## src/rtl/k_fetch_unit.sv

```systemverilog
// k_fetch_unit: instruction fetch stage ahead of K_InstructionMemory.
// Owns the word-addressed PC, captures {pc, instr} into a small prefetch
// queue and hands the queue head to decode. A redirect flushes the queue and
// reloads the PC.
//
// Handshake (valid/ready): the head entry transfers on a rising edge where
// out_valid=1 and out_ready=1. While out_valid=1 and out_ready=0, out_pc and
// out_instr are held stable; only a redirect or reset may withdraw them.
// out_valid is never made to depend on out_ready.
module k_fetch_unit #(
  parameter int                  ADDR_W   = 32,
  parameter int                  DATA_W   = 32,
  parameter int                  DEPTH    = 4,
  parameter logic [ADDR_W-1:0]   RESET_PC = '0
) (
  input  logic                       clk,
  input  logic                       rst_n,
  input  logic                       en,
  output logic [ADDR_W-1:0]          imem_addr,
  input  logic [DATA_W-1:0]          imem_instr,
  input  logic                       redirect_valid,
  input  logic [ADDR_W-1:0]          redirect_pc,
  output logic                       out_valid,
  output logic [DATA_W-1:0]          out_instr,
  output logic [ADDR_W-1:0]          out_pc,
  input  logic                       out_ready,
  output logic                       full,
  output logic [$clog2(DEPTH):0]     count
);

  localparam int PW = $clog2(DEPTH);
  localparam int CW = PW + 1;
  localparam logic [CW-1:0] DEPTH_C = CW'(DEPTH);

  // Queue storage; contents are don't-care while unoccupied, so no reset.
  logic [ADDR_W-1:0] pc_mem    [DEPTH];
  logic [DATA_W-1:0] instr_mem [DEPTH];

  logic [ADDR_W-1:0] pc_q;
  logic [PW-1:0]     rd_ptr;
  logic [PW-1:0]     wr_ptr;
  logic [CW-1:0]     count_q;

  logic pop;
  logic push;

  // Transfer qualifiers; a full queue accepts a fetch only alongside a pop.
  always_comb begin
    pop  = out_valid & out_ready;
    push = en & ~redirect_valid & (~full | pop);
  end

  // Outputs come only from registered state; heads are zeroed when empty.
  always_comb begin
    imem_addr = pc_q;
    count     = count_q;
    full      = (count_q == DEPTH_C);
    out_valid = (count_q != '0);
    out_pc    = out_valid ? pc_mem[rd_ptr]    : '0;
    out_instr = out_valid ? instr_mem[rd_ptr] : '0;
  end

  // Capture the fetched word together with the PC that addressed it.
  always_ff @(posedge clk) begin
    if (push) begin
      pc_mem[wr_ptr]    <= pc_q;
      instr_mem[wr_ptr] <= imem_instr;
    end
  end

  // PC, pointers and occupancy: reset > redirect > push/pop.
  always_ff @(posedge clk) begin
    if (!rst_n) begin
      pc_q    <= RESET_PC;
      rd_ptr  <= '0;
      wr_ptr  <= '0;
      count_q <= '0;
    end else if (redirect_valid) begin
      // Any pop this cycle was seen by decode; the flush discards the rest.
      pc_q    <= redirect_pc;
      rd_ptr  <= '0;
      wr_ptr  <= '0;
      count_q <= '0;
    end else begin
      if (push) begin
        pc_q   <= pc_q + ADDR_W'(1);
        wr_ptr <= wr_ptr + PW'(1);
      end
      if (pop) begin
        rd_ptr <= rd_ptr + PW'(1);
      end
      case ({push, pop})
        2'b10:   count_q <= count_q + CW'(1);
        2'b01:   count_q <= count_q - CW'(1);
        default: count_q <= count_q;
      endcase
    end
  end

endmodule

```

## config.mk

```make
export PLATFORM = asap7
export DESIGN_NAME = k_fetch_unit
export DESIGN_NICKNAME = d
export VERILOG_FILES = /design/src/rtl/k_fetch_unit.sv
export SDC_FILE = /design/constraint.sdc
export NUM_CORES = 1
export LEC_CHECK = 0
export BUFFER_PORTS_ARGS = -buffer_cell BUFx2_ASAP7_75t_R
export CORE_MARGIN = 1
export CORE_UTILIZATION = 45
export CORNER = TC
export DETAILED_ROUTE_END_ITERATION = 12
export PLACE_DENSITY = 0.72
export SETUP_SLACK_MARGIN = 2.0
export SLEW_MARGIN = 20
export SYNTH_ARGS = -nofsm -noshare
export SYNTH_HDL_FRONTEND = slang
export SYNTH_SLANG_ARGS = --single-unit
export TNS_END_PERCENT = 10
```

## constraint.sdc

```tcl
# times in ps, capacitances in fF
create_clock -name clk -period 310 [get_ports clk]
set_input_delay 31 -clock clk [delete_from_list [all_inputs] [get_ports clk]]
set_output_delay 31 -clock clk [all_outputs]
set_load 5 [all_outputs]
```

## asap7_excerpts/config.mk

```make
# Some lines of asap7/config.mk
# A value set with ?= is a default, which the design's own settings replace.
export DONT_USE_CELLS          = *x1p*_ASAP7* *xp*_ASAP7*
export DONT_USE_CELLS          += SDF* ICG*
export IO_PLACER_H             ?= M4
export IO_PLACER_V             ?= M5
export MIN_ROUTING_LAYER       ?= M2
export MIN_CLK_ROUTING_LAYER   ?= M4
export MAX_ROUTING_LAYER       ?= M7
```

## asap7_excerpts/tech.lef

```lef
# Some lines of asap7/lef/asap7_tech_1x_201209.lef
LAYER M1
  TYPE ROUTING ;
  DIRECTION VERTICAL ;
  PITCH 0.036 ;
  WIDTH 0.018 ;
END M1
LAYER M2
  TYPE ROUTING ;
  DIRECTION HORIZONTAL ;
  WIDTH 0.018 ;
  PITCH 0.045 0.036 ;
END M2
LAYER M3
  TYPE ROUTING ;
  DIRECTION VERTICAL ;
  PITCH 0.036 ;
  WIDTH 0.018 ;
END M3
LAYER M4
  TYPE ROUTING ;
  DIRECTION HORIZONTAL ;
  PITCH 0.048 ;
  WIDTH 0.024 ;
END M4
LAYER M5
  TYPE ROUTING ;
  DIRECTION VERTICAL ;
  PITCH 0.048 ;
  WIDTH 0.024 ;
END M5
LAYER M6
  TYPE ROUTING ;
  DIRECTION HORIZONTAL ;
  PITCH 0.064 ;
  WIDTH 0.032 ;
END M6
LAYER M7
  TYPE ROUTING ;
  DIRECTION VERTICAL ;
  PITCH 0.064 ;
  WIDTH 0.032 ;
  TYPE ROUTING ;
  DIRECTION VERTICAL ;
END M7
# Some lines of asap7/lef/asap7sc7p5t_28_R_1x_220121a.lef
SITE asap7sc7p5t
  CLASS CORE ;
  SIZE 0.054 BY 0.270 ;
END asap7sc7p5t
```

## asap7_excerpts/setRC.tcl

```tcl
# Some lines of asap7/setRC.tcl
# kohm/um and fF/um, for estimates until the routed wires are extracted.
set_layer_rc -layer M2 -resistance 4.62311E-02 -capacitance 1.84542E-01
set_layer_rc -layer M3 -resistance 3.63251E-02 -capacitance 1.53955E-01
set_layer_rc -layer M4 -resistance 2.03083E-02 -capacitance 1.89434E-01
set_layer_rc -layer M5 -resistance 1.93005E-02 -capacitance 1.71593E-01
set_layer_rc -layer M6 -resistance 1.18619E-02 -capacitance 1.76146E-01
set_layer_rc -layer M7 -resistance 1.25311E-02 -capacitance 1.47030E-01
set_wire_rc -signal -resistance 3.23151E-02 -capacitance 1.73323E-01
set_wire_rc -clock -resistance 5.13971E-02 -capacitance 1.44549E-01
```

## asap7_excerpts/cells.lib

```liberty
/* Parts of the Liberty data used for synthesis and timing (excerpt, values as in the source). It
   holds, for a selection of cell families, the type with the most total area after synthesis of run
   1. It also covers part of the worst setup path after layout of run 1. Delay tables are given for
   some arcs of that path, cut to the rows and columns near its slews and loads. Units and nominal
   conditions, the same in each file, are given once. Everything else is left out. */
/* asap7/lib/NLDM/asap7sc7p5t_INVBUF_RVT_TT_nldm_220122.lib.gz */
library (asap7sc7p5t_INVBUF_RVT_TT_nldm_211120) {
  delay_model : table_lookup;
  capacitive_load_unit (1,ff);
  leakage_power_unit : "1pW";
  time_unit : "1ps";
  voltage_unit : "1V";
  nom_temperature : 25;
  nom_voltage : 0.7;
  operating_conditions (PVT_0P7V_25C) {
    process : 1;
    temperature : 25;
    voltage : 0.7;
  }
  lu_table_template (delay_template_7x7_x1) {
    variable_1 : input_net_transition;
    variable_2 : total_output_net_capacitance;
  }
  cell (BUFx2_ASAP7_75t_R) {
    area : 0.0729;
    pin (Y) {
      direction : output;
      function : "A";
      max_capacitance : 92.16;
      timing () {
        related_pin : "A";
        timing_sense : positive_unate;
        timing_type : combinational;
        cell_fall (delay_template_7x7_x1) {
          index_1 ("10, 20");
          index_2 ("1.44, 2.88, 5.76");
          values ( \
            "20.1543, 23.2247, 28.4881", \
            "23.8343, 26.8191, 32.0155" \
          );
        }
      }
    }
    pin (A) {
      direction : input;
      capacitance : 0.534279;
      rise_capacitance : 0.534279;
      fall_capacitance : 0.53423;
    }
  }
}
/* asap7/lib/NLDM/asap7sc7p5t_OA_RVT_TT_nldm_211120.lib.gz */
library (asap7sc7p5t_OA_RVT_TT_nldm_211120) {
  lu_table_template (delay_template_7x7_x1) {
    variable_1 : input_net_transition;
    variable_2 : total_output_net_capacitance;
  }
  cell (OA211x2_ASAP7_75t_R) {
    area : 0.11664;
    pin (Y) {
      direction : output;
      function : "(A1 * B * C) + (A2 * B * C)";
      max_capacitance : 92.16;
      timing () {
        related_pin : "A2";
        timing_sense : positive_unate;
        timing_type : combinational;
        cell_fall (delay_template_7x7_x1) {
          index_1 ("80, 160, 320");
          index_2 ("1.44, 2.88");
          values ( \
            "53.2941, 57.3994", \
            "68.507, 72.948", \
            "90.3945, 95.163" \
          );
        }
      }
    }
    pin (A1) {
      direction : input;
      capacitance : 0.488092;
      rise_capacitance : 0.483123;
      fall_capacitance : 0.488092;
    }
    pin (A2) {
      direction : input;
      capacitance : 0.516908;
      rise_capacitance : 0.516651;
      fall_capacitance : 0.516908;
    }
    pin (B) {
      direction : input;
      capacitance : 0.393812;
      rise_capacitance : 0.393812;
      fall_capacitance : 0.387549;
    }
    pin (C) {
      direction : input;
      capacitance : 0.404454;
      rise_capacitance : 0.404454;
      fall_capacitance : 0.395856;
    }
  }
  cell (OA21x2_ASAP7_75t_R) {
    area : 0.10206;
    leakage_power () {
      value : 177.822;
    }
    pin (Y) {
      direction : output;
      function : "(A1 * B) + (A2 * B)";
      max_capacitance : 92.16;
      timing () {
        related_pin : "A2";
        timing_sense : positive_unate;
        timing_type : combinational;
        cell_fall (delay_template_7x7_x1) {
          index_1 ("10, 20");
          index_2 ("1.44, 2.88");
          values ( \
            "25.1128, 28.5773", \
            "28.2634, 31.7266" \
          );
        }
      }
    }
    pin (A1) {
      direction : input;
      capacitance : 0.554684;
      rise_capacitance : 0.547145;
      fall_capacitance : 0.554684;
    }
    pin (A2) {
      direction : input;
      capacitance : 0.584891;
      rise_capacitance : 0.583924;
      fall_capacitance : 0.584891;
    }
    pin (B) {
      direction : input;
      capacitance : 0.572654;
      rise_capacitance : 0.572654;
      fall_capacitance : 0.565111;
    }
  }
}
/* asap7/lib/NLDM/asap7sc7p5t_SEQ_RVT_TT_nldm_220123.lib */
library (asap7sc7p5t_SEQ_RVT_TT_nldm_220123) {
  lu_table_template (delay_template_7x7) {
    variable_1 : input_net_transition;
    variable_2 : total_output_net_capacitance;
  }
  cell (DFFHQNx1_ASAP7_75t_R) {
    area : 0.2916;
    leakage_power () {
      value : 229.737;
    }
    pin (QN) {
      direction : output;
      function : "IQN";
      max_capacitance : 46.08;
    }
    pin (CLK) {
      direction : input;
      capacitance : 0.474736;
      rise_capacitance : 0.474467;
      fall_capacitance : 0.474736;
    }
    pin (D) {
      direction : input;
      capacitance : 0.558822;
      rise_capacitance : 0.558822;
      fall_capacitance : 0.555706;
    }
    ff (IQN,IQNN) {
      clocked_on : "CLK";
      next_state : "!D";
    }
  }
  cell (DFFHQNx3_ASAP7_75t_R) {
    area : 0.32076;
    pin (QN) {
      direction : output;
      function : "IQN";
      max_capacitance : 92.16;
      timing () {
        related_pin : "CLK";
        timing_sense : non_unate;
        timing_type : rising_edge;
        cell_fall (delay_template_7x7) {
          index_1 ("10, 20");
          index_2 ("1.44, 2.88, 5.76, 11.52");
          values ( \
            "67.3921, 72.3184, 80.1993, 92.085", \
            "70.7172, 75.6469, 83.527, 95.4134" \
          );
        }
      }
    }
    pin (CLK) {
      direction : input;
      capacitance : 0.475262;
      rise_capacitance : 0.475262;
      fall_capacitance : 0.474992;
    }
    pin (D) {
      direction : input;
      capacitance : 0.55868;
      rise_capacitance : 0.55868;
      fall_capacitance : 0.555974;
    }
    ff (IQN,IQNN) {
      clocked_on : "CLK";
      next_state : "!D";
    }
  }
}
/* asap7/lib/NLDM/asap7sc7p5t_SIMPLE_RVT_TT_nldm_211120.lib.gz */
library (asap7sc7p5t_SIMPLE_RVT_TT_nldm_211120) {
  cell (AND2x2_ASAP7_75t_R) {
    area : 0.08748;
    leakage_power () {
      value : 149.786;
    }
    pin (Y) {
      direction : output;
      function : "(A * B)";
      max_capacitance : 92.16;
    }
    pin (A) {
      direction : input;
      capacitance : 0.483326;
      rise_capacitance : 0.483326;
      fall_capacitance : 0.470103;
    }
    pin (B) {
      direction : input;
      capacitance : 0.526322;
      rise_capacitance : 0.526025;
      fall_capacitance : 0.526322;
    }
  }
  cell (NAND2x1_ASAP7_75t_R) {
    area : 0.08748;
    leakage_power () {
      value : 91.2355;
    }
    pin (Y) {
      direction : output;
      function : "(!A) + (!B)";
      max_capacitance : 46.08;
    }
    pin (A) {
      direction : input;
      capacitance : 0.990183;
      rise_capacitance : 0.990183;
      fall_capacitance : 0.953971;
    }
    pin (B) {
      direction : input;
      capacitance : 0.990331;
      rise_capacitance : 0.988843;
      fall_capacitance : 0.990331;
    }
  }
}
```

After elaboration in Yosys (flattened, before gate mapping) --
Memory sizes are Yosys's and may differ from the RTL's. A register that Yosys moved wholly into a read port is not among the register bits. Index checks and enable logic that the tools add are counted.
Storage, ports and cells: bits in registers 39, bits in latches 0, RAM bits 256, ROM bits 0, input bits 69, word-level logic and storage cells 36, memories 2
Operators by class: add/subtract/negate cells 5, $mul 0, div/mod/pow operators 0, magnitude comparators 0, eq/ne operators 3, shift-type cells 0, muxes and demuxes 11, bitwise logic cells 7, reductions and logical operators 4
Memories:
- instr_mem | words 4, width 32, read ports 1, clocked after memory_dff 1, write ports 1, RTL line 37 | logic [DATA_W-1:0] instr_mem [DEPTH];
- pc_mem | words 4, width 32, read ports 1, clocked after memory_dff 1, write ports 1, RTL line 36 | logic [ADDR_W-1:0] pc_mem [DEPTH];
Operators with widths (number):
- 32-bit two-way mux | 4
- 32-bit by 1-bit adder with 32-bit output (second input constant) | 1
- 2-bit two-way mux | 4
- 3-bit case mux with 2 select lines | 1
- 2-bit by 1-bit adder with 2-bit output (second input constant) | 2
- 2-bit nonzero test | 2
- 3-bit by 1-bit adder with 3-bit output (second input constant) | 1
- 1-bit bitwise AND | 3
- 3-bit == test (second input constant) | 1
- 1-bit NOT | 3
- 3-bit nonzero test | 1
- 3-bit by 1-bit subtractor with 3-bit output (second input constant) | 1
- 2-bit by 1-bit == test with 1-bit output (second input constant) | 1
- 2-bit == test (second input constant) | 1
- 1-bit two-way mux | 2
- 2-bit OR reduction | 1
- 1-bit OR | 1

Depth between registers and ports, before layout --
Gate-level depths: netlist of run 1.
depth in word-level cells 6, gate-level depth with buffers 9, mapped depth without buffers 5

Least setup slack after synthesis of run 1 --
OpenSTA, ideal clock, no wires.
kind register -> register, from register count_q[1] (netlist: count[1]), to memory pc_mem[2][30], arrival time 307.5 ps, required time 292.0 ps, slack -15.5 ps, stages on the path, launching flop included 9, buffers on the path 3, period minus slack after synthesis 325.5 ps, path through DFFHQNx1 INVx1 OR4x1 AND4x1 BUFx2 BUFx2 BUFx3 NAND2x1 OA21x2
On the way: word-level cells in the longest chain between the ends 6
Ends and longest elaborated chain:
- from (decl) | RTL line 42 | logic [CW-1:0] count_q;
- from (signal assigned) | RTL line 93 | 2'b10: count_q <= count_q + CW'(1);
- from (signal assigned) | RTL line 94 | 2'b01: count_q <= count_q - CW'(1);
- from (signal assigned) | RTL line 95 | default: count_q <= count_q;
- 3-bit nonzero test / 3-bit == test (equally long branches) | RTL line 58, 57
- 1-bit bitwise AND / 1-bit NOT (equally long branches) | RTL line 49, 50
- 1-bit OR * | RTL line 50 | push = en & ~redirect_valid & (~full | pop);
- 1-bit bitwise AND * | RTL line 50
- 1-bit two-way mux * | RTL line 65 | if (push) begin
- 1-bit two-way mux (implied by the code) * | RTL line 66 | pc_mem[wr_ptr] <= pc_q;
- to (decl) | RTL line 36
Mark *: on every way between the ends. The rest lies on a longest branch, timed or not.

The excerpt's cells in the synthesized netlist of run 1 --
Instances and area:
- DFFHQNx1 | number 297, area of all instances 86.605 µm²
- NAND2x1 | number 200, area of all instances 17.496 µm²
- OA21x2 | number 163, area of all instances 16.636 µm²
- OA211x2 | number 140, area of all instances 16.330 µm²
- AND2x2 | number 138, area of all instances 12.072 µm²
- BUFx2 | number 132, area of all instances 9.623 µm²
- other types (29) | number 613, area of all instances 52.094 µm²
- all cells | number 1683, area of all instances 210.856 µm²

Cell delays on the worst setup path of the routed design of run 1 --
Loads are pin plus wire capacitance. Wire resistance can move a delay away from a plain table lookup.
Launch: kind register -> output, launch clock arrival 84.9 ps
Arcs:
- DFFHQNx3 | pins CLK->QN, transitions rise->fall, input wire delay 0.0 ps, slew at the input 15.9 ps, load capacitance 5.59 fF, arc delay 81.6 ps, output arrival 166.5 ps
- BUFx16f | pins A->Y, transitions fall->fall, input wire delay 0.3 ps, slew at the input 39.6 ps, load capacitance 76.83 fF, arc delay 39.1 ps, output arrival 205.9 ps
- OA211x2 | pins A2->Y, transitions fall->fall, input wire delay 27.3 ps, slew at the input 95.2 ps, load capacitance 0.68 fF, arc delay 54.0 ps, output arrival 287.2 ps
- OA21x2 | pins A2->Y, transitions fall->fall, input wire delay 0.1 ps, slew at the input 13.9 ps, load capacitance 1.36 fF, arc delay 26.1 ps, output arrival 313.4 ps
- BUFx2 | pins A->Y, transitions fall->fall, input wire delay 0.2 ps, slew at the input 11.0 ps, load capacitance 5.26 fF, arc delay 27.5 ps, output arrival 341.1 ps
End of the path: arrival time 341.8 ps, required time 279.0 ps, slack -62.8 ps

==> results of run 1 <==
cell usage in the layout, fill, tap and decap left out, types with 2 or more instances in the layout:
| cell type | n |
|---|---|
| AND5x1 | 2 |
| OR4x1 | 12 |
| AO22x1 | 17 |
| NOR2x1 | 86 |
| BUFx8 | 3 |
| NAND2x1 | 192 |
| OAI21x1 | 5 |
| INVx3 | 4 |
| AND4x1 | 9 |
| AOI211x1 | 4 |
| INVx2 | 3 |
| OR3x1 | 17 |
| BUFx10 | 2 |
| BUFx2 | 282 |
| NAND2x2 | 8 |
| OA211x2 | 140 |
| INVx1 | 170 |
| DFFHQNx1 | 295 |
| AOI21x1 | 65 |
| BUFx16f | 19 |
| BUFx24 | 3 |
| AO21x1 | 135 |
| XNOR2x2 | 3 |
| BUFx6f | 31 |
| OA21x2 | 163 |
| OR2x2 | 4 |
| AO32x1 | 17 |
| BUFx3 | 58 |
| BUFx4f | 13 |
| OR5x1 | 5 |
| BUFx12f | 4 |
| AND2x2 | 137 |
| OA31x2 | 2 |
| AND3x1 | 16 |
| OR3x2 | 2 |
| NOR3x1 | 4 |
worst paths after layout:
| check | from | end |
|---|---|---|
| max | register | out_instr[0] |
| min | imem_instr[17] | instr_mem[2][17] |
| max reg2reg | imem_addr[7] | imem_addr[24] |
| min reg2reg | pc_mem[1][3] | pc_mem[1][3] |
layout make-up:
type                    instances  share of cell area
well taps                     158              0.0188
clock buffers                  27              0.0282
clock inverters                 5             0.00167
flip-flops and latches        297               0.354
repair buffers                389               0.140
inverters                     173              0.0311
multi-input cells            1053               0.427
timing repair:
action                     in CTS  in global routing
cloned                          0                  1
setup buffers                   1                  0
gates resized for setup        75                 37
hold endpoints to repair      160                 13
setup endpoints to repair      65                 70
pin swaps                       4                 13
hold buffers                  136                 12
routing by layer:
metal	routed length (um)	part of all wire
M2	1820	0.40
M3	2190	0.48
M4	510	0.11
M5	79	0.017
M6	0	0
M7	0	0
flip-flops by register name, summed over array words and instances (netlist names), named ones only:
| signal | cells |
|---|---|
| instr_mem | 128 |
| pc_mem | 128 |
| imem_addr | 32 |
| count | 3 |
| rd_ptr | 2 |
| wr_ptr | 2 |
tightest hold or removal path, delay by kind of cell:
family                 cells  cell delay [ps]
buffers and inverters      2               35
AOI/OAI and AO/OA          1               17
and+or+nand+nor            1               20
through the flow:
| step | instance area, um^2 | setup TNS [ps] | utilization |
|---|---|---|---|
| floorplan | 211 | 0 | - |
| global placement | 223 | 0 | 0.484 |
| detailed placement | 223 | 0 | 0.484 |
| CTS | 243 | -2721 | 0.527 |
| global route | 245 | -3346 | 0.532 |
| finish | 245 | -2747 | 0.532 |
kinds of logic after synthesis:
logic type / synth area share
xor gates and xnor gates: 0.00387
buffers and inverters: 0.0965
AOI/OAI and AO/OA: 0.278
and+or+nand+nor: 0.211
DFF: 0.411
where the power goes:
| part | switching, mW | internal [mW] | total [mW] |
|---|---|---|---|
| logic | 0.222 | 0.297 | 0.519 |
| clock network | 0.405 | 0.469 | 0.875 |
| registers | 0.112 | 1.36 | 1.47 |
| total | 0.739 | 2.13 | 2.87 |
==> results_dict.tcl, run 1 <==
set metrics [dict create \
    status "finished with violations" \
    violations "setup timing" \
    antenna_left 0 \
    slew_viol_final 0 \
    nFillCells 2290 \
    crit_type "reg2out" \
    ios 170 \
    dieArea_um2 559 \
    overflow 0 \
    regToRegSetupSlack_ps 8 \
    cp-start-kind "register" \
    die_y_um 23.6 \
    multi_input_area_um2 105 \
    hpwl_mm 2.91 \
    io_buffers 169 \
    slowest_stage "DFFHQNx3" \
    placeableCoreArea_um2 461 \
    drive_gt1_frac 0.458 \
    maxCapViolCount 0 \
    synth_top_cell_by_area "DFFHQNx1" \
    grt_pass1_vias 14000 \
    ff_latch_area_um2 86.6 \
    synth_fp_nets 1752 \
    cp_max_fo 86 \
    antennaDiodeCount 0 \
    total_power_mw 2.87 \
    dp_slack_ps 19.7 \
    cts.htree.levels 1 \
    grtUsagem3 0.196 \
    drtIter0Drc 394 \
    required_ps 279 \
    synth_area_leaders "DFFHQNx1 41%, NAND2x1 8.3%, OA21x2 7.9%" \
    finalHoldViolCount 0 \
    gr-usage-m4 0.0232 \
    p_leak_nw 251 \
    rr_worst_depth 6 \
    ys_ff_latch 297 \
    crit_family "flip-flops" \
    synth_area_um2 211 \
    grt_pass1_wl_mm 7.13 \
    min_path_type "in2reg" \
    max-slew-margin-rel 0.612 \
    syn_avg_cell_area_um2 0.125 \
    power.density_nw_per_um2 11700 \
    top_usage_layer "M2" \
    period_share 1.20 \
    fmax_mhz 2680 \
    path_cells "BUFx16f > OA211x2 > OA21x2 > BUFx2" \
    clock-root-buffer "BUFx8" \
    synth_top_area_frac 0.411 \
    layout_setup_ws_ps -62.8 \
    via_count 15400 \
    syn_to_final_growth_pct 16.2 \
    ys_seq_area_frac 0.411 \
    fp-row-count 79 \
    cts_tree "built" \
    whs_ps 2.54 \
    routed_wirelength_mm 4.60 \
    instances_no_fill 2102 \
    yosysMostFrequentCell "DFFHQNx1" \
    rsz0062_at_grt "yes" \
    drc 0 \
    ys_top_cells_by_count "297 x DFFHQNx1, 200 x NAND2x1, 173 x INVx1" \
    cp_num_buf_inv 2 \
    worst_pin_slew_ps 124 \
    layout_min_cycle_time_ps 373 \
    cts_buffer_depth 3 \
    wl_per_cell_um 2.19 \
    grt_max_degree 87 \
    nets 2001 \
    max_stage_delay_ps 82 \
    clock_sinks 297 \
    finalSetupViolCount 65 \
    initial_core_util 0.458 \
    whs_path_depth 4 \
    async_flop_share 0 \
    use_m2 0.236 \
    die_w_um 23.6 \
    clkTransAtPathRegs_ps 17 \
    max-vdd-ir-drop_mv 10.4 \
    vias_per_cell 7.32 \
    track_usage 0.0962 \
    worstSetupPathDepth 4 \
    end_kind "output port" \
    synthDistinctLibCells 35 \
    critical_path_arrival_ps 342 \
    netlist_instances 1683 \
    clk_latency_ps 88 \
    drtPass1Iterations 4 \
    cts_buffers 18 \
    dp_cells 1920 \
    fin_skew_ps 9.24 \
    place_congestion 0.547 \
    yosys_most_used_dff "DFFHQNx1" \
    ys_warn_count 1 \
]
No activity file was read; power rests on OpenSTA's default activity.
==> run 2: changes to the inputs <==
HOLD_SLACK_MARGIN = 5.0   (was unset)
SLEW_MARGIN = unset   (was 20)
==> run 2 against run 1 <==
The run still ends with setup timing unresolved. Hold slack better by 5.5 ps. Worst setup slack improved by 0.38 ps. Flip-flop and latch count unchanged. Core utilization rose by 0.81 points. Sequential power barely moved. Fmax up 0.10%. Die area unchanged. Global-route usage hardly changed. Clock power is essentially flat. Sequential share of layout area is 0.53 points lower. Total power up 0.98%. Critical endpoint unchanged.
==> results_dict.tcl, run 2 (synthesis results as in run 1) <==
set metrics [dict create \
    cp_max_fo 86 \
    layout.cells.most_common "BUFx2" \
    total_power_mw 2.89 \
    via_count 15700 \
    crit_family "flip-flops" \
    cts.htree.levels 1 \
    ios 170 \
    whs_path_depth 4 \
    gr-usage-m4 0.0228 \
    required_ps 279 \
    syn_to_final_growth_pct 18.0 \
    min_from "imem_instr[14]" \
    max_stage_delay_ps 82 \
    rr_worst_depth 6 \
    antenna_left 0 \
    dieArea_um2 559 \
    crit_type "reg2out" \
    routed_wirelength_mm 4.61 \
    hpwl_mm 2.91 \
    use_m2 0.234 \
    drtPass1Iterations 4 \
    place_congestion 0.547 \
    initial_core_util 0.458 \
    status "finished with violations" \
    top_usage_layer "M2" \
    path_cells "BUFx16f > OA211x2 > OA21x2 > BUFx2" \
    antennaDiodeCount 0 \
    reg2reg_to "imem_addr[24]" \
    cts_tree "built" \
    min_path_type "in2reg" \
    grtUsagem3 0.199 \
    p_leak_nw 255 \
    cp-start-kind "register" \
    nets 2052 \
    cp_num_buf_inv 2 \
    max-slew-margin-rel 0.657 \
    cts_buffer_depth 3 \
    grt_pass1_vias 14300 \
    grt_max_degree 87 \
    regToRegSetupSlack_ps 7 \
    power.density_nw_per_um2 11600 \
    io_buffers 169 \
    maxCapViolCount 0 \
    placed_area_um2 223 \
    placeableCoreArea_um2 461 \
    fin_skew_ps 9.48 \
    finalSetupViolCount 65 \
    die_y_um 23.6 \
    critical_path_arrival_ps 341 \
    clock-root-buffer "BUFx8" \
    worst_pin_slew_ps 110 \
    grt_pass1_wl_mm 7.19 \
    layout_setup_ws_ps -62.4 \
    track_usage 0.0965 \
    finalHoldViolCount 0 \
    layout_common_cells "333 x BUFx2, 295 x DFFHQNx1, 193 x NAND2x1, 170 x INVx1, 163 x OA21x2" \
    final_cell_area_um2 249 \
    clkTransAtPathRegs_ps 17 \
    layout_min_cycle_time_ps 372 \
    fmax_mhz 2690 \
    fp-row-count 79 \
    rsz0062_at_grt "yes" \
    period_share 1.20 \
    clk_latency_ps 88 \
    wl_per_cell_um 2.14 \
    clock_sinks 297 \
    violations "setup timing" \
    drive_gt1_frac 0.473 \
    slowest_stage "DFFHQNx3" \
    vias_per_cell 7.28 \
    end_kind "output port" \
    drtIter0Drc 453 \
    reg2reg_from "imem_addr[7]" \
    min_to "instr_mem[0][14]" \
    overflow 0 \
    drc 0 \
    die_w_um 23.6 \
    max-vdd-ir-drop_mv 10.6 \
    cts_buffers 18 \
    slew_viol_final 0 \
]
==> run 2: cell count changes in the layout (fill, tap and decap cells not counted), sizes merged <==
cell,previous run,this run
BUF,416,467
==> run 2: repair_timing <==
action / 4_1_cts / 5_1_grt
endpoints found under the setup margin: 65 / 80
hold endpoints to repair: 161 / 0
hold buffers: 199 / 0
cloned: 0 / 1
pin swaps: 4 / 13
resized for setup: 75 / 40
setup buffers: 1 / 0
==> run 2: layout make-up <==
cell class	instances	area, um^2
clock buffers	27	6.91
clock inverters	5	0.408
fillers	2315	212
inverters	173	7.61
multi-input cells	1053	105
flip-flops and latches	297	86.6
well taps	158	4.61
repair buffers	440	38.0
==> run 2: worst min-delay path, delay by kind of cell <==
kind	cells	cell delay, ps
AO/OA/AOI/OAI	1	22
buffers and inverters	3	54
==> run 2: report_power, final <==
part | leakage (nW) | switching (mW) | total, mW | internal [mW]
Combinational | 177 | 0.229 | 0.549 | 0.320
Clock | 11.1 | 0.404 | 0.873 | 0.469
Sequential | 66.8 | 0.111 | 1.47 | 1.36
Total | 255 | 0.744 | 2.89 | 2.15
==> run 2: worst max-delay path by stage <==
stage,end,from,cells past startpoint,slack (ps)
floorplan,imem_addr[23],imem_addr[4],8,2
global placement,imem_addr[31],count[1],6,22
detailed placement,imem_addr[31],count[1],6,20
CTS,out_pc[17],register,4,-47
global route,out_instr[0],register,4,-61
finish,out_instr[0],register,4,-62
==> run 2: layer usage <==
metal	part of all wire	routed length [um]	vias up
M5	0.017	77	0
M1	-	-	6179
M4	0.11	498	99
M3	0.48	2220	886
M2	0.39	1810	8507
M7	0	0	-
M6	0	0	0
==> run 2: metrics by stage <==
step | instances | TNS, ps | setup slack, ps | utilization | hold WS, ps
2_1_floorplan | 1683 | 0 | 2.05 | - | 39.2
3_3_place_gp | 1920 | 0 | 21.7 | 0.484 | 54.4
3_5_place_dp | 1920 | 0 | 19.7 | 0.484 | 54.9
4_1_cts | 2152 | -2721 | -47.3 | 0.537 | 5.22
5_1_grt | 2153 | -3358 | -60.9 | 0.540 | 6.45
6_report | 2153 | -2739 | -62.4 | 0.540 | 8.00
==> run 3: changes to the inputs <==
SKIP_LAST_GASP = 1   (was unset)
==> run 3 against run 2 <==
The run still ends with setup timing unresolved. Sequential share of layout area hardly changed. Largest cell class unchanged. Total power about the same. Cell count up 0.23%. Flip-flop and latch count did not move. Wire length up 1.5%. First-iteration DRC count is 3.1% lower. Global-route usage is essentially flat. Largest power group unchanged. Clock skew decreased by 0.63 ps. Combinational power is essentially flat. Core utilization down 0.070 points.
==> results_dict.tcl, run 3 (synthesis results as in run 1) <==
set metrics [dict create \
    nets 2057 \
    clock_sinks 297 \
    syn_to_final_growth_pct 17.8 \
    whs_ps 8.07 \
    power.density_nw_per_um2 11600 \
    reg2reg_from "count[1]" \
    swShare 0.258 \
    ios 170 \
    layout_setup_ws_ps -56.6 \
    route.m4.wl_um 497 \
    cts_buffer_depth 3 \
    cts_tree "built" \
    die_y_um 23.6 \
    clk_latency_ps 87 \
    grt_pass1_wl_mm 7.17 \
    layout_min_cycle_time_ps 367 \
    antenna_left 0 \
    critical_path_arrival_ps 336 \
    violations "setup timing" \
    grt_max_degree 87 \
    min_path_type "in2reg" \
    min_from "imem_instr[14]" \
    final_cell_area_um2 248 \
    initial_core_util 0.458 \
    placed_area_um2 223 \
    dieArea_um2 559 \
    cp_num_buf_inv 3 \
    instances_no_fill 2158 \
    max-slew-margin-rel 0.610 \
    place_congestion 0.547 \
    m2_length_mm 1.86 \
    rsz0062_at_grt "yes" \
    antennaDiodeCount 0 \
    intPower_mw 2.15 \
    grt_pass1_vias 14300 \
    clkTransAtPathRegs_ps 17 \
    path_cells "BUFx6f > BUFx16f > OA211x2 > OA21x2 > BUFx2" \
    max_stage_delay_ps 83 \
    finalSetupViolCount 78 \
    required_ps 279 \
    routed_wirelength_mm 4.68 \
    die_w_um 23.6 \
    vias_per_cell 7.24 \
    drtPass1Iterations 6 \
    finalHoldViolCount 0 \
    overflow 0 \
    period_share 1.18 \
    p_comb_frac 0.189 \
    seqPwrFrac 0.509 \
    drc 0 \
    slowest_stage "DFFHQNx3" \
    cts_buffers 18 \
    via_count 15600 \
    layout_common_cells "341 x BUFx2, 295 x DFFHQNx1, 191 x NAND2x1, 170 x INVx1, 163 x OA21x2" \
    layout.cells.most_common "BUFx2" \
    end_kind "output port" \
    cp-start-kind "register" \
    p_switching_uw 747 \
    cts.htree.levels 1 \
    slew_viol_final 0 \
    track_usage 0.0963 \
    clkPwrFrac 0.303 \
    worst_pin_slew_ps 125 \
    cp_max_fo 43 \
    maxCapViolCount 0 \
    max-vdd-ir-drop_mv 10.9 \
    fp-row-count 79 \
    drtIter0Drc 439 \
    io_buffers 169 \
    p_leak_nw 254 \
    dp_cells 1920 \
    wl_m3_mm 2.24 \
    fmax_mhz 2730 \
    placeableCoreArea_um2 461 \
    wl_per_cell_um 2.17 \
    drive_gt1_frac 0.474 \
    crit_type "reg2out" \
    hpwl_mm 2.91 \
    fin_skew_ps 8.85 \
    dp_slack_ps 19.7 \
    nFillCells 2317 \
    clock-root-buffer "BUFx8" \
    crit_family "flip-flops" \
    status "finished with violations" \
]
run 3: area by class of cell:
type                    count  area (um^2)  share of cell area
multi-input cells        1053          105               0.421
flip-flops and latches    297         86.6               0.349
repair buffers            445         37.7               0.152
inverters                 173         7.61              0.0306
clock buffers              27         6.91              0.0278
well taps                 158         4.61              0.0185
clock inverters             5        0.408             0.00164
run 3: path summary, 6_finish.rpt:
path | to | slack, ps | cells past startpoint
max | out_pc[21] | -57 | 5
max reg2reg | instr_mem[0][12] | -11 | 7
min reg2reg | pc_mem[1][3] | 54 | 1
min | instr_mem[0][14] | 8 | 4
run 3: worst reg2reg max path, delay by kind of cell (launching register included):
family	cells	stage delay (ps)
AND/OR/NAND/NOR	3	158
flip-flops	1	59
AO/OA/AOI/OAI	1	20
buffers and inverters	3	69
run 3: per-stage QoR:
step           setup TNS (ps)  power [mW]  utilization
2_1_floorplan               0        1.90            -
3_3_place_gp                0        1.97        0.484
3_5_place_dp                0        1.98        0.484
4_1_cts                 -2967        2.89        0.533
5_1_grt                 -3716        2.97        0.539
6_report                -3009        2.89        0.539
run 3: repair_timing:
action	CTS	global route
gates resized for setup	20	50
pin swaps	3	16
setup buffers	1	1
endpoints found under the hold margin	160	1
setup endpoints to repair	65	77
gates cloned	0	5
hold buffers	198	1
run 3: routing by layer:
| layer | vias to the layer above | share of wire | GRT usage |
|---|---|---|---|
| M2 | 8459 | 0.40 | 0.233 |
| M4 | 99 | 0.11 | 0.0241 |
| M6 | 0 | 0 | 0 |
| M5 | 0 | 0.017 | 0.0120 |
| M1 | 6189 | - | - |
| M3 | 867 | 0.48 | 0.198 |
| M7 | - | 0 | 0 |
run 3: power by group through the flow:
stage	combinational (mW)	clock [mW]	sequential, mW
after floorplan	0.408	0	1.49
after global placement	0.470	0	1.50
after detailed placement	0.476	0	1.51
after CTS	0.539	0.884	1.47
after global routing	0.574	0.915	1.48
final	0.546	0.876	1.47
